`src/rtl/instruction_sequencer.sv`:
```
// instruction_sequencer: accepts host instructions, issues write strobes and streams
// an inclusive range of read addresses under downstream backpressure.
module instruction_sequencer #(
    parameter  int FIELD_W = 15,
    localparam int INSTR_W = 2 + 2 * FIELD_W
) (
    input  logic               clk,
    input  logic               rst_n,
    input  logic [INSTR_W-1:0] instr,
    input  logic               instr_valid,
    output logic               instr_ready,
    output logic               wr_en,
    output logic [FIELD_W-1:0] wr_addr,
    output logic [FIELD_W-1:0] wr_data,
    output logic [FIELD_W-1:0] rd_start_addr,
    output logic [FIELD_W-1:0] rd_end_addr,
    output logic               rd_en,
    output logic [FIELD_W-1:0] rd_addr,
    input  logic               rd_ready,
    output logic               busy,
    output logic               done,
    output logic               cfg_err
);
    typedef enum logic [1:0] {IDLE, STREAM, DONE} state_t;
    localparam logic [1:0] OP_WRITE = 2'b01, OP_RANGE = 2'b10, OP_GO = 2'b11;
    state_t state_q, state_d;
    logic wr_en_q, wr_en_d, cfg_err_q, cfg_err_d;
    logic [FIELD_W-1:0] wr_addr_q, wr_addr_d, wr_data_q, wr_data_d;
    logic [FIELD_W-1:0] start_q, start_d, end_q, end_d, rd_addr_q, rd_addr_d;
    logic [1:0] op;
    logic [FIELD_W-1:0] fa, fb;
    logic accept;
    assign op     = instr[INSTR_W-1 -: 2];
    assign fa     = instr[2*FIELD_W-1:FIELD_W];
    assign fb     = instr[FIELD_W-1:0];
    assign accept = instr_valid && instr_ready;
    always_comb begin
        state_d   = state_q;
        wr_en_d   = 1'b0;
        wr_addr_d = wr_addr_q;
        wr_data_d = wr_data_q;
        start_d   = start_q;
        end_d     = end_q;
        rd_addr_d = rd_addr_q;
        cfg_err_d = 1'b0;
        case (state_q)
            IDLE: if (accept) begin
                if (op == OP_WRITE) begin
                    wr_en_d   = 1'b1;
                    wr_addr_d = fa;
                    wr_data_d = fb;
                end
                if (op == OP_RANGE) begin
                    start_d = fa;
                    end_d   = fb;
                end
                if (op == OP_GO) begin
                    cfg_err_d = start_q > end_q;
                    state_d   = start_q > end_q ? IDLE : STREAM;
                    rd_addr_d = start_q > end_q ? rd_addr_q : start_q;
                end
            end
            // Stopping at the end address means the increment can never wrap.
            STREAM: if (rd_ready) begin
                state_d   = rd_addr_q == end_q ? DONE : STREAM;
                rd_addr_d = rd_addr_q == end_q ? rd_addr_q : rd_addr_q + FIELD_W'(1);
            end
            default: state_d = IDLE;
        endcase
    end
    always_ff @(posedge clk or negedge rst_n) begin
        if (!rst_n) begin
            state_q   <= IDLE;
            wr_en_q   <= 1'b0;
            wr_addr_q <= '0;
            wr_data_q <= '0;
            start_q   <= '0;
            end_q     <= '0;
            rd_addr_q <= '0;
            cfg_err_q <= 1'b0;
        end else begin
            state_q   <= state_d;
            wr_en_q   <= wr_en_d;
            wr_addr_q <= wr_addr_d;
            wr_data_q <= wr_data_d;
            start_q   <= start_d;
            end_q     <= end_d;
            rd_addr_q <= rd_addr_d;
            cfg_err_q <= cfg_err_d;
        end
    end
    assign instr_ready   = state_q == IDLE;
    assign rd_en         = state_q == STREAM;
    assign busy          = state_q == STREAM;
    assign done          = state_q == DONE;
    assign wr_en         = wr_en_q;
    assign wr_addr       = wr_addr_q;
    assign wr_data       = wr_data_q;
    assign rd_start_addr = start_q;
    assign rd_end_addr   = end_q;
    assign rd_addr       = rd_addr_q;
    assign cfg_err       = cfg_err_q;
endmodule

```
`config.mk`:
```
export PLATFORM = asap7
export DESIGN_NAME = instruction_sequencer
export DESIGN_NICKNAME = d
export VERILOG_FILES = /design/src/rtl/instruction_sequencer.sv
export SDC_FILE = /design/constraint.sdc
export NUM_CORES = 1
export LEC_CHECK = 0
export BUFFER_PORTS_ARGS = -buffer_cell BUFx2_ASAP7_75t_R
export CAP_MARGIN = 20
export CORE_MARGIN = 1.5
export CORE_UTILIZATION = 30
export CORNER = BC
export DETAILED_ROUTE_END_ITERATION = 8
export PLACE_DENSITY = 0.5
export RECOVER_POWER = 50
export SLEW_MARGIN = 10
export SYNTH_ARGS = -nofsm -noshare
export SYNTH_HDL_FRONTEND = slang
export SYNTH_SLANG_ARGS = --single-unit
```
`constraint.sdc`:
```
# times in ps, capacitances in fF
create_clock -name clk -period 380 [get_ports clk]
set_clock_uncertainty 20 [all_clocks]
set_input_delay 19 -clock clk [delete_from_list [all_inputs] [get_ports clk]]
set_output_delay 19 -clock clk [all_outputs]
set_load 1 [all_outputs]
```
==> results.md, run 1 <==
- WL per Instance: slightly below 2 um
- Max Cap Viol: 0
- R2R depth: 9
- Vias: ~5600
- Post-synth top cells: INVx1, DFFASRHQNx1, NOR2x1
- Maximum vdd ir drop: slightly below 0.004 V
- M3 routed WL: 914 um
- First-pass GRT wire length: between 2 and 3 mm
- Row count: 54
- Yosys cell types: 35
- Top post-synthesis cells by area: DFFASRHQNx1, NOR2x1, AO21x1
- Worst r2r src: rd_end_addr[13]$_DFFE_PN0P_
- Avg Cell Area, Syn: approximately 0.14 um^2
- RSZ-0062 raised after global routing: no
- Slew headroom: 0.569
- # port buffers: about 120
- Post-CTS resize count: 0
- H-tree Lvls: 3
- Cell depth of the worst hold path: 6
- Crit path kind: reg2reg
- WP buf/inv: 2
- Layout Area Growth over Synthesis: 40.6%
- Synthesized cell area: 66.3 um^2
- Root buffer cell: BUFx4
- Seq/Total Area, Yosys: 0.452
- Crit start category: flop
- Fillers: between 1000 and 1500
- M4 WL post-DR: 119 um
- Critical path peak fanout: 18
- Placed cell count: 760
- Detailed-route DRC error count: 0
- Status: finished, final reports clean
- Crit-path slowest cell: DFFASRHQNx1
- HP Class: in2reg
- Crit path capture type: flop
- Final Max Slew Viols: 0
- Layout cell share with drive strength beyond 1: 0.473
- WP depth: 9
- Power Dens Cells: about 21000 nW/um^2
- All-Layer GR Usage: 0.0683
- Primary FF master, synth: DFFASRHQNx1
- Post-route setup TNS: 0 ps
- Core box area: about 220 um^2
- Asr flop ratio synth: 1.00
- Final net count: between 800 and 900
- Tmin final: roughly 300 ps
- Die X: 17.9 um
- Leakage: ~47 nW
- Tcrit/Tclk final: 0.788
- DRT M2 WL: about 700 um
- Later-pin clock latency in the skew report: between 40 and 50 ps
- Post-DP HPWL: approximately 1.4 mm
- Slew of the pin with the lowest slew margin: 138 ps
- Final std cells w/o fill: between 900 and 1000
- Worst path cell trace: XOR2x1 > OR4x1 > OR4x1 > OR2x2 > OA222x2 > NOR2x1 > AND4x1 > BUFx2 > BUFx2
- CTS tree: done
- CP peak stage delay: 63 ps
- Achievable Freq: between 3000 and 4000 MHz
- Synth area leader: DFFASRHQNx1
- Gpl congestion: approximately 0.54
- Initial detailed-routing violation count: 87
- Vias in the first global route: 5400
- Worst Setup SP: rd_end_addr[13]$_DFFE_PN0P_
- Final hold violation count: 0
- Synth Register Bits: 79
- Worst Hold Launch: rd_ready
- Most common cell in the netlist: INVx1
- # IOs: 117
- CTS sink count: between 70 and 80
- Vias per inst: 5.95
- Clock buffer count from CTS: 9
- Synthesis Warnings: 1
- # diodes: 0
- Detailed Routing Iterations Pass 1: 4
- Critical Path RT: slightly below 400 ps
- Post-synthesis cell count: between 400 and 500
- Arrival time at the worst endpoint: about 320 ps
- Grt ovf: 0
- Initial Utilization: 0.306
- Die Height: 17.9 um
- Worst path top cell family by delay: simple AND/OR/NAND/NOR gates
- Final setup viols: 0
- Largest net degree at the start of global routing: between 40 and 50
- Clock slew at reported path FFs: 19 ps
- Routed WL: approximately 1.8 mm
- Antenna viol nets, final: 0
- Top-area cell type share of the netlist area: 0.452
- Die Area: ~320 um^2
- Clock buffer depth: 2
layer usage:
metal | GRT usage | vias to the layer above | share of wire
M1 | - | 2180 | -
M2 | 0.143 | 3090 | 0.39
M3 | 0.142 | 257 | 0.50
M4 | 0.0200 | 92 | 0.065
M5 | 0.0285 | 0 | 0.048
M6 | 0 | 0 | 0
M7 | 0 | - | 0
worst min-delay path, cell delays in order:
cell,delay (ps)
BUFx2,10
BUFx2,11
BUFx2,12
BUFx2,13
NOR2x1,6
OA21x2,16
state kept, by name, summed over array words and instances (netlist names):
name and cells:
rd_end_addr 15, rd_start_addr 15, cfg_err 1, wr_data 15, wr_addr 15, wr_en 1
state_q 2, rd_addr 15
kinds of logic (layout without fill, tap and decap cells):
family | after synthesis | in the layout | synth area share
AOI/OAI and AO/OA | 134 | 134 | 0.218
buffers and inverters | 122 | 399 | 0.102
and+or+nand+nor | 117 | 117 | 0.158
DFF | 79 | 79 | 0.452
xor gates and xnor gates | 26 | 26 | 0.0631
adders and majority gates | 3 | 3 | 0.00594
other | 1 | 79 | 0.000660
final cells by class:
cell class / instances / area (um^2) / share of cell area
clock buffer: 10 / 1.09 / 0.0117
clock inverter: 5 / 0.408 / 0.00438
inverter: 89 / 3.89 / 0.0418
multi-input combinational: 280 / 29.6 / 0.317
sequential: 79 / 29.9 / 0.321
tap: 108 / 3.15 / 0.0338
tie: 79 / 3.46 / 0.0371
timing repair buffer: 295 / 21.7 / 0.233
cell usage in the layout (no fill, tap or decap), types with 2 or more instances in the layout:
| master | n |
|---|---|
| AO221x1 | 2 |
| MAJx2 | 3 |
| NAND2x1 | 9 |
| AND3x1 | 4 |
| OR2x2 | 4 |
| OR5x1 | 3 |
| AO22x1 | 2 |
| OR4x1 | 11 |
| XOR2x2 | 25 |
| OA22x2 | 7 |
| TIEHIx1 | 79 |
| NOR2x1 | 68 |
| AO21x1 | 64 |
| AND2x2 | 7 |
| DFFASRHQNx1 | 79 |
| AOI22x1 | 4 |
| OAI22x1 | 9 |
| BUFx4 | 9 |
| AOI21x1 | 2 |
| INVx3 | 3 |
| INVx1 | 89 |
| BUFx3 | 7 |
| OA211x2 | 12 |
| AND3x2 | 2 |
| OA21x2 | 23 |
| OAI21x1 | 3 |
| OR3x1 | 8 |
| BUFx2 | 287 |
through the flow:
| step | area, um^2 | hold slack [ps] | util | power, mW | setup slack, ps |
|---|---|---|---|---|---|
| after floorplan | 69.7 | -17.9 | - | 1.42 | 106 |
| after global placement | 79.4 | 13.4 | 0.367 | 1.67 | 88.2 |
| after detailed placement | 79.4 | 13.4 | 0.367 | 1.67 | 84.6 |
| after CTS | 92.2 | -22.2 | 0.426 | 1.96 | 81.6 |
| after global routing | 93.2 | 3.90 | 0.430 | 2.03 | 72.4 |
| final | 93.2 | 6.08 | 0.430 | 1.95 | 80.5 |
power by group:
part,internal (mW),leakage [nW],switching [mW]
combinational,0.613,36.2,0.384
clock,0.0763,1.13,0.117
sequential,0.538,9.28,0.221
total,1.23,46.6,0.722
final timing paths:
check                           slack, ps                      endpoint
worst max-delay path                   81             cfg_err$_DFF_PN0_
worst min-delay path                    6        state_q[0]$_DFFE_PN0P_
worst max register to register         81             cfg_err$_DFF_PN0_
worst min register to register         27        rd_addr[3]$_DFFE_PN0P_
max in group asynchronous             277        rd_addr[0]$_DFFE_PN0P_
min in group asynchronous              14  rd_start_addr[5]$_DFFE_PN0P_
repair_timing:
action	4_1_cts	5_1_grt
setup buffers	0	0
endpoints found under the hold margin	107	53
hold buffers	156	14
setup endpoints to repair	0	0
Note: power is estimated with default switching activity, not from simulation.
==> run 2, diff against run 1 <==
--- a/config.mk
+++ b/config.mk
@@ -5,13 +5,14 @@
 export SDC_FILE = /design/constraint.sdc
 export NUM_CORES = 1
 export LEC_CHECK = 0
+export ABC_AREA = 1
 export BUFFER_PORTS_ARGS = -buffer_cell BUFx2_ASAP7_75t_R
 export CAP_MARGIN = 20
 export CORE_MARGIN = 1.5
 export CORE_UTILIZATION = 30
 export CORNER = BC
 export DETAILED_ROUTE_END_ITERATION = 8
-export PLACE_DENSITY = 0.5
+export PLACE_DENSITY = 0.51
 export RECOVER_POWER = 50
 export SLEW_MARGIN = 10
 export SYNTH_ARGS = -nofsm -noshare
==> constraint.sdc (replaced) <==
# times in ps, capacitances in fF
create_clock -name clk -period 270 [get_ports clk]
set_clock_uncertainty 20 [all_clocks]
set_input_delay 13.5 -clock clk [delete_from_list [all_inputs] [get_ports clk]]
set_output_delay 13.5 -clock clk [all_outputs]
set_load 1 [all_outputs]
==> results.md, run 2 <==
- Status: finished, final reports clean
- Commonest non-fill, non-tap cell in the layout: BUFx2
- Hold WS: 0.264 ps (-5.81 ps)
- Die Area: 365 um^2 (+14%)
- Arrival time at the worst endpoint: 276 ps (-39 ps)
- Power share of the combinational group: 0.637 (+0.125)
- Slew headroom: 0.422 (-0.147)
- M4 WL post-DR: 135 um (+13%)
- Post-synth top cells: NAND2x1, DFFASRHQNx1, INVx1
- Achievable Freq: 3840 MHz (+15%)
- Leakage: 56.4 nW (+21%)
- Crit-path slowest cell: DFFASRHQNx1
- Final Max Slew Viols: 0 (unchanged)
- # IOs: 117 (unchanged)
- Post-DP HPWL: 1.48 mm (+9.3%)
- Layout Area Growth over Synthesis: 33.9%
- Final net count: 956 (+10%)
- Post-CTS Setup Inserts: 0 (unchanged)
- Critical Path RT: 286 ps (-110 ps)
- # port buffers: 116 (unchanged)
- Worst path cell trace: XOR2x1 > NOR2x1 > NAND2x1 > NOR2x1 > NAND2x1 > NOR2x1 > NOR2x1 > OAI21x1 > BUFx6f > OAI21x1 > BUFx2
- Power Dens Cells: 36200 nW/um^2 (+73%)
- Internal power: 2.11 mW (+71%)
- Initial detailed-routing violation count: 92 (+5.7%)
- Synthesized cell area: 77.9 um^2 (+18%)
- Antenna viol nets, final: 0 (unchanged)
- Post-route setup TNS: 0 ps (unchanged)
- Seq/Total Area, Yosys: 0.384 (-0.0674)
- Tcrit/Tclk final: 0.965 (+0.177)
- Cts hold-fix bufs: 148 (-5.1%)
- CTS sink count: 79 (unchanged)
- Top sig layer: M5
- Post-CTS resize count: 0 (unchanged)
- Most common cell in the netlist: NAND2x1
- Final std cells w/o fill: 1043 (+10%)
- Synthesis Warnings: 1 (unchanged)
- Largest net degree at the start of global routing: 54 (+17%)
- Max Cap Viol: 0 (unchanged)
- Later-pin clock latency in the skew report: 50 ps (+2 ps)
- Synth area leader: DFFASRHQNx1
- Asr flop ratio synth: 1.00 (unchanged)
- HP Class: in2async
- Maximum vdd ir drop: 0.00727 V (+87%)
- DRT M2 WL: 819 um (+16%)
- CP peak stage delay: 66 ps (+3 ps)
- Reg power frac: 0.285 (-0.104)
- CTS tree: done
- Primary FF master, synth: DFFASRHQNx1
- Top-area cell type share of the netlist area: 0.384 (-0.0674)
- Die X: 19.1 um (+7.0%)
- Clock power frac: 0.078 (-0.021)
- First-pass GRT wire length: 3.10 mm (+13%)
- Crit start category: flop
- Synth Register Bits: 79 (unchanged)
- Grt ovf: 0 (unchanged)
- All-Layer GR Usage: 0.0676 (-0.000643)
- Psw: 1.67 mW (+130%)
- Initial Utilization: 0.304 (-0.00225)
- Clock buffer count from CTS: 9 (unchanged)
- Commonest non-fill, non-tap cells in the layout: BUFx2, NAND2x1, INVx1, DFFASRHQNx1, TIEHIx1
- Gpl congestion: 0.551 (+1.9%)
- Crit path kind: reg2reg
- H-tree Lvls: 3 (unchanged)
- Vias per inst: 5.76 (-3.1%)
- Fillers: 1402 (+21%)
- Crit path capture type: flop
- Detailed-route DRC error count: 0 (unchanged)
- Slew of the pin with the lowest slew margin: 185 ps (+47.1 ps)
- Clock slew at reported path FFs: 24 ps (+5 ps)
- Final setup viols: 0 (unchanged)
- Placed cell count: 874 (+15%)
- Row count: 59 (+9.3%)
- Most common cell on crit path: NOR2x1
- # diodes: 0 (unchanged)
- Top post-synthesis cells by area: DFFASRHQNx1, NAND2x1, NAND2x2
- Routed WL: 2.03 mm (+11%)
- RSZ-0062 raised after global routing: no
- Critical path peak fanout: 16 (-2)
- Clock buffer depth: 2 (unchanged)
- Tmin final: 260 ps (-39.0 ps)
- Sw Ratio: 0.443 (+0.0724)
- Layout cell share with drive strength beyond 1: 0.456 (-0.0169)
- M3 routed WL: 983 um (+7.5%)
- Vias in the first global route: 5757 (+6.6%)
- Detailed Routing Iterations Pass 1: 4 (unchanged)
- Die Height: 19.1 um (+7.0%)
- WL per Instance: 1.95 um (+0.68%)
- Root buffer cell: BUFx4
- Yosys cell types: 32 (-8.6%)
- Vias: 6011 (+7.0%)
- Avg Cell Area, Syn: 0.135 um^2 (-1.8%)
- Final hold violation count: 0 (unchanged)
- Core box area: 256 um^2 (+18%)
- Post-synthesis cell count: 577 (+20%)
## run 2: path summary, 6_finish.rpt
| path | slack, ps | start | to | cells after the start |
|---|---|---|---|---|
| min in group clk | 2 | instr[9] | wr_data[9]$_DFFE_PN0P_ | 6 |
| hold / removal | 0.3 | rst_n | wr_data[12]$_DFFE_PN0P_ | 5 |
| setup reg to reg | 10 | rd_end_addr[3]$_DFFE_PN0P_ | state_q[0]$_DFFE_PN0P_ | 11 |
| hold reg to reg | 28 | wr_addr[13]$_DFFE_PN0P_ | wr_addr[13]$_DFFE_PN0P_ | 2 |
| setup / recovery | 10 | rd_end_addr[3]$_DFFE_PN0P_ | state_q[0]$_DFFE_PN0P_ | 11 |
| max in group asynchronous | 148 | rst_n | rd_addr[7]$_DFFE_PN0P_ | 6 |
## run 2: power groups by stage
stage / clock network [mW] / logic [mW] / registers, mW
finish: 0.294 / 2.41 / 1.08
global route: 0.313 / 2.54 / 1.10
CTS: 0.300 / 2.43 / 1.08
detailed placement: 0 / 2.29 / 1.09
global placement: 0 / 2.29 / 1.09
floorplan: 0 / 2.00 / 0.971
## run 2: final cells by class
cell class	instances	area (um^2)	area share
Timing Repair Buffer	290	21.6	0.207
Tap cell	118	3.44	0.0330
Clock buffer	10	1.15	0.0110
Sequential cell	79	29.9	0.287
Multi-Input combinational cell	371	40.0	0.383
Clock inverter	6	0.510	0.00489
Tie cell	79	3.46	0.0331
Inverter	90	4.20	0.0403
## run 2: layer usage
metal	track usage	vias up
M1	-	2347
M2	0.155	3271
M3	0.136	300
M4	0.0190	93
M5	0.0196	0
M6	0	0
M7	0	-
## run 2: logic make-up after synthesis
kind of cell	count (synthesis)	synth area share
compound gates	109	0.142
xor+xnor	46	0.0973
buf+inv	126	0.102
flops	79	0.384
other cells	1	0.000561
simple gates	216	0.274
## run 2: stage by stage
stage,worst slack (ps),area (um^2),util,power (mW)
global placement,12.3,91.6,0.357,3.38
finish,9.57,104,0.407,3.78
floorplan,21.1,81.3,-,2.97
global route,0.327,104,0.407,3.95
detailed placement,14.0,91.6,0.357,3.38
CTS,9.87,104,0.406,3.81
## run 2: worst max-delay path: cells and delay by family (launching register included)
kind | cells | cell delay (ps)
AO/OA/AOI/OAI | 2 | 19
XOR/XNOR | 1 | 23
buffers and inverters | 2 | 38
flip-flops | 1 | 66
AND/OR/NAND/NOR | 6 | 73
==> run 3, diff against run 2 <==
--- a/config.mk
+++ b/config.mk
@@ -11,9 +11,9 @@
 export CORE_MARGIN = 1.5
 export CORE_UTILIZATION = 30
 export CORNER = BC
+export CTS_CLUSTER_DIAMETER = 8
 export DETAILED_ROUTE_END_ITERATION = 8
 export PLACE_DENSITY = 0.51
-export RECOVER_POWER = 50
 export SLEW_MARGIN = 10
 export SYNTH_ARGS = -nofsm -noshare
 export SYNTH_HDL_FRONTEND = slang
==> results.md, run 3 (synthesis results as in run 2) <==
- Vias: 6013 (+0.033%)
- Reg2reg end: state_q[0]$_DFFE_PN0P_
- H-tree Lvls: 3 (unchanged)
- Multi-input gate area: 40.0 um^2 (unchanged)
- Commonest non-fill, non-tap cell in the layout: BUFx2
- Core Util, Final: 0.407 (about the same)
- Initial detailed-routing violation count: 92 (unchanged)
- Commonest non-fill, non-tap cells in the layout: BUFx2, NAND2x1, INVx1, DFFASRHQNx1, TIEHIx1
- Final Max Slew Viols: 0 (unchanged)
- Power Dens Cells: 36200 nW/um^2 (about the same)
- Layout cell share with drive strength beyond 1: 0.456 (unchanged)
- RSZ-0062 raised after global routing: no
- Leakage: 56.5 nW (+0.19%)
- Slew of the pin with the lowest slew margin: 93.2 ps (-91.9 ps)
- Routed WL: 2.03 mm (unchanged)
- Arrival time at the worst endpoint: 276 ps (about the same)
- Grt ovf: 0 (unchanged)
- Tmin final: 260 ps (-0.00422 ps)
- Gpl congestion: 0.551 (unchanged)
- Status: finished, final reports clean
- Initial Utilization: 0.304 (unchanged)
- # port buffers: 116 (unchanged)
- Antenna viol nets, final: 0 (unchanged)
- Vias in the first global route: 5757 (unchanged)
- Crit path kind: reg2reg
- CTS tree: done
- Clock buffer depth: 2 (unchanged)
- Crit-path slowest cell: DFFASRHQNx1
- Later-pin clock latency in the skew report: 50 ps (about the same)
- Critical Path RT: 286 ps (about the same)
- Die Height: 19.1 um (unchanged)
- Finished layout cell area: 104 um^2 (about the same)
- Final hold violation count: 0 (unchanged)
- Clock buffer count from CTS: 9 (unchanged)
- Global-route M3 utilization: 0.136 (unchanged)
- Most common cell on crit path: NOR2x1
- Worst path top cell family by delay: simple AND/OR/NAND/NOR gates
- Slew headroom: 0.709 (+0.287)
- Tcrit/Tclk final: 0.965 (about the same)
- Storage cell area: 29.9 um^2 (unchanged)
- Row count: 59 (unchanged)
- Worst path cell trace: XOR2x1 > NOR2x1 > NAND2x1 > NOR2x1 > NAND2x1 > NOR2x1 > NOR2x1 > OAI21x1 > BUFx6f > OAI21x1 > BUFx2
- Die Area: 365 um^2 (unchanged)
- GR peak layer: M2
- Largest net degree at the start of global routing: 54 (unchanged)
- Crit path capture type: flop
- WP buf/inv: 2 (unchanged)
- Max Cap Viol: 0 (unchanged)
- Post-CTS Setup Inserts: 0 (unchanged)
- CP peak stage delay: 66 ps (about the same)
- Core box area: 256 um^2 (unchanged)
- Fillers: 1400 (-0.14%)
- Clock slew at reported path FFs: 24 ps (about the same)
- Design Power: 3.78 mW (about the same)
- First-pass GRT wire length: 3.10 mm (unchanged)
- All-Layer GR Usage: 0.0676 (unchanged)
- Post-route setup TNS: 0 ps (unchanged)
- Die X: 19.1 um (unchanged)
- Placed standard-cell area: 91.6 um^2 (unchanged)
- Detailed Routing Iterations Pass 1: 4 (unchanged)
- Root buffer cell: BUFx4
- HP Class: in2async
- M4 track demand over resource: 0.0190 (unchanged)
- Final net count: 956 (unchanged)
- Critical path peak fanout: 16 (unchanged)
- CTS sink count: 79 (unchanged)
- Crit start category: flop
- R2r setup slk: 10 ps (about the same)
- Vias per inst: 5.77 (about the same)
- Hold WS: 0.263 ps (-0.00133 ps)
- # diodes: 0 (unchanged)
- Final setup viols: 0 (unchanged)
- Achievable Freq: 3840 MHz (about the same)
- Worst r2r src: rd_end_addr[3]$_DFFE_PN0P_
- Maximum vdd ir drop: 0.00727 V (about the same)
- Layout Area Growth over Synthesis: 34.0% (about the same)
- M2 Track Usage GR: 0.155 (unchanged)
- Post-DP HPWL: 1.48 mm (unchanged)
- R2R depth: 11 (unchanged)
- # IOs: 117 (unchanged)
- WL per Instance: 1.95 um (unchanged)
- Detailed-route DRC error count: 0 (unchanged)
==> run 3: cell count changes in the layout (fill, tap and decap cells not counted) <==
cell / previous run / this run
BUFx2: 271 / 269
BUFx3: 16 / 17
BUFx6f: 3 / 4
==> run 3: worst register-to-register path, stage delays in order (launching register included) <==
cell and delay, ps:
DFFASRHQNx1 66, XOR2x1 25, NOR2x1 12, NAND2x1 13
NOR2x1 11, NAND2x1 13, NOR2x1 13, NOR2x1 11
OAI21x1 10, BUFx6f 24, OAI21x1 13, BUFx2 14
==> run 3: area by class of cell <==
type / instances / share of cell area
Clock buffer: 10 / 0.0110
Tap cell: 118 / 0.0330
Sequential cell: 79 / 0.287
Clock inverter: 6 / 0.00489
Tie cell: 79 / 0.0331
Timing Repair Buffer: 290 / 0.208
Inverter: 90 / 0.0402
Multi-Input combinational cell: 371 / 0.383
==> run 3: worst max path at each step <==
stage | startpoint | to | cells after the start
4_1_cts | rd_end_addr[3]$_DFFE_PN0P_ | state_q[0]$_DFFE_PN0P_ | 11
3_5_place_dp | rd_start_addr[10]$_DFFE_PN0P_ | rd_addr[10]$_DFFE_PN0P_ | 10
3_3_place_gp | rd_start_addr[10]$_DFFE_PN0P_ | rd_addr[10]$_DFFE_PN0P_ | 10
5_1_grt | rd_end_addr[3]$_DFFE_PN0P_ | state_q[0]$_DFFE_PN0P_ | 11
6_report | rd_end_addr[3]$_DFFE_PN0P_ | state_q[0]$_DFFE_PN0P_ | 11
2_1_floorplan | rd_end_addr[1]$_DFFE_PN0P_ | rd_addr[12]$_DFFE_PN0P_ | 12
==> run 3: report_power, final <==
group          internal, mW  leakage (nW)  switching, mW
clock network         0.119          1.29          0.175
logic                  1.22          46.0           1.19
registers             0.768          9.27          0.307
total                  2.11          56.5           1.67
==> run 3: routing by layer <==
layer,routed length [um],part of all wire,up-vias
M1,-,-,2347
M2,819,0.40,3273
M3,983,0.48,300
M4,135,0.067,93
M5,90,0.044,0
M6,0,0,0
M7,0,0,-
==> run 3: through the flow <==
step | setup WS [ps] | instances
finish | 9.58 | 1043
global route | 0.327 | 1043
global placement | 12.3 | 874
CTS | 9.87 | 1038
detailed placement | 14.0 | 874
floorplan | 21.1 | 655
==> run 3: what timing repair did <==
action / CTS / global route
setup endpoints to repair: 0 / 0
hold buffers: 148 / 5
hold endpoints to repair: 90 / 5
gates resized for setup: 0 / 0
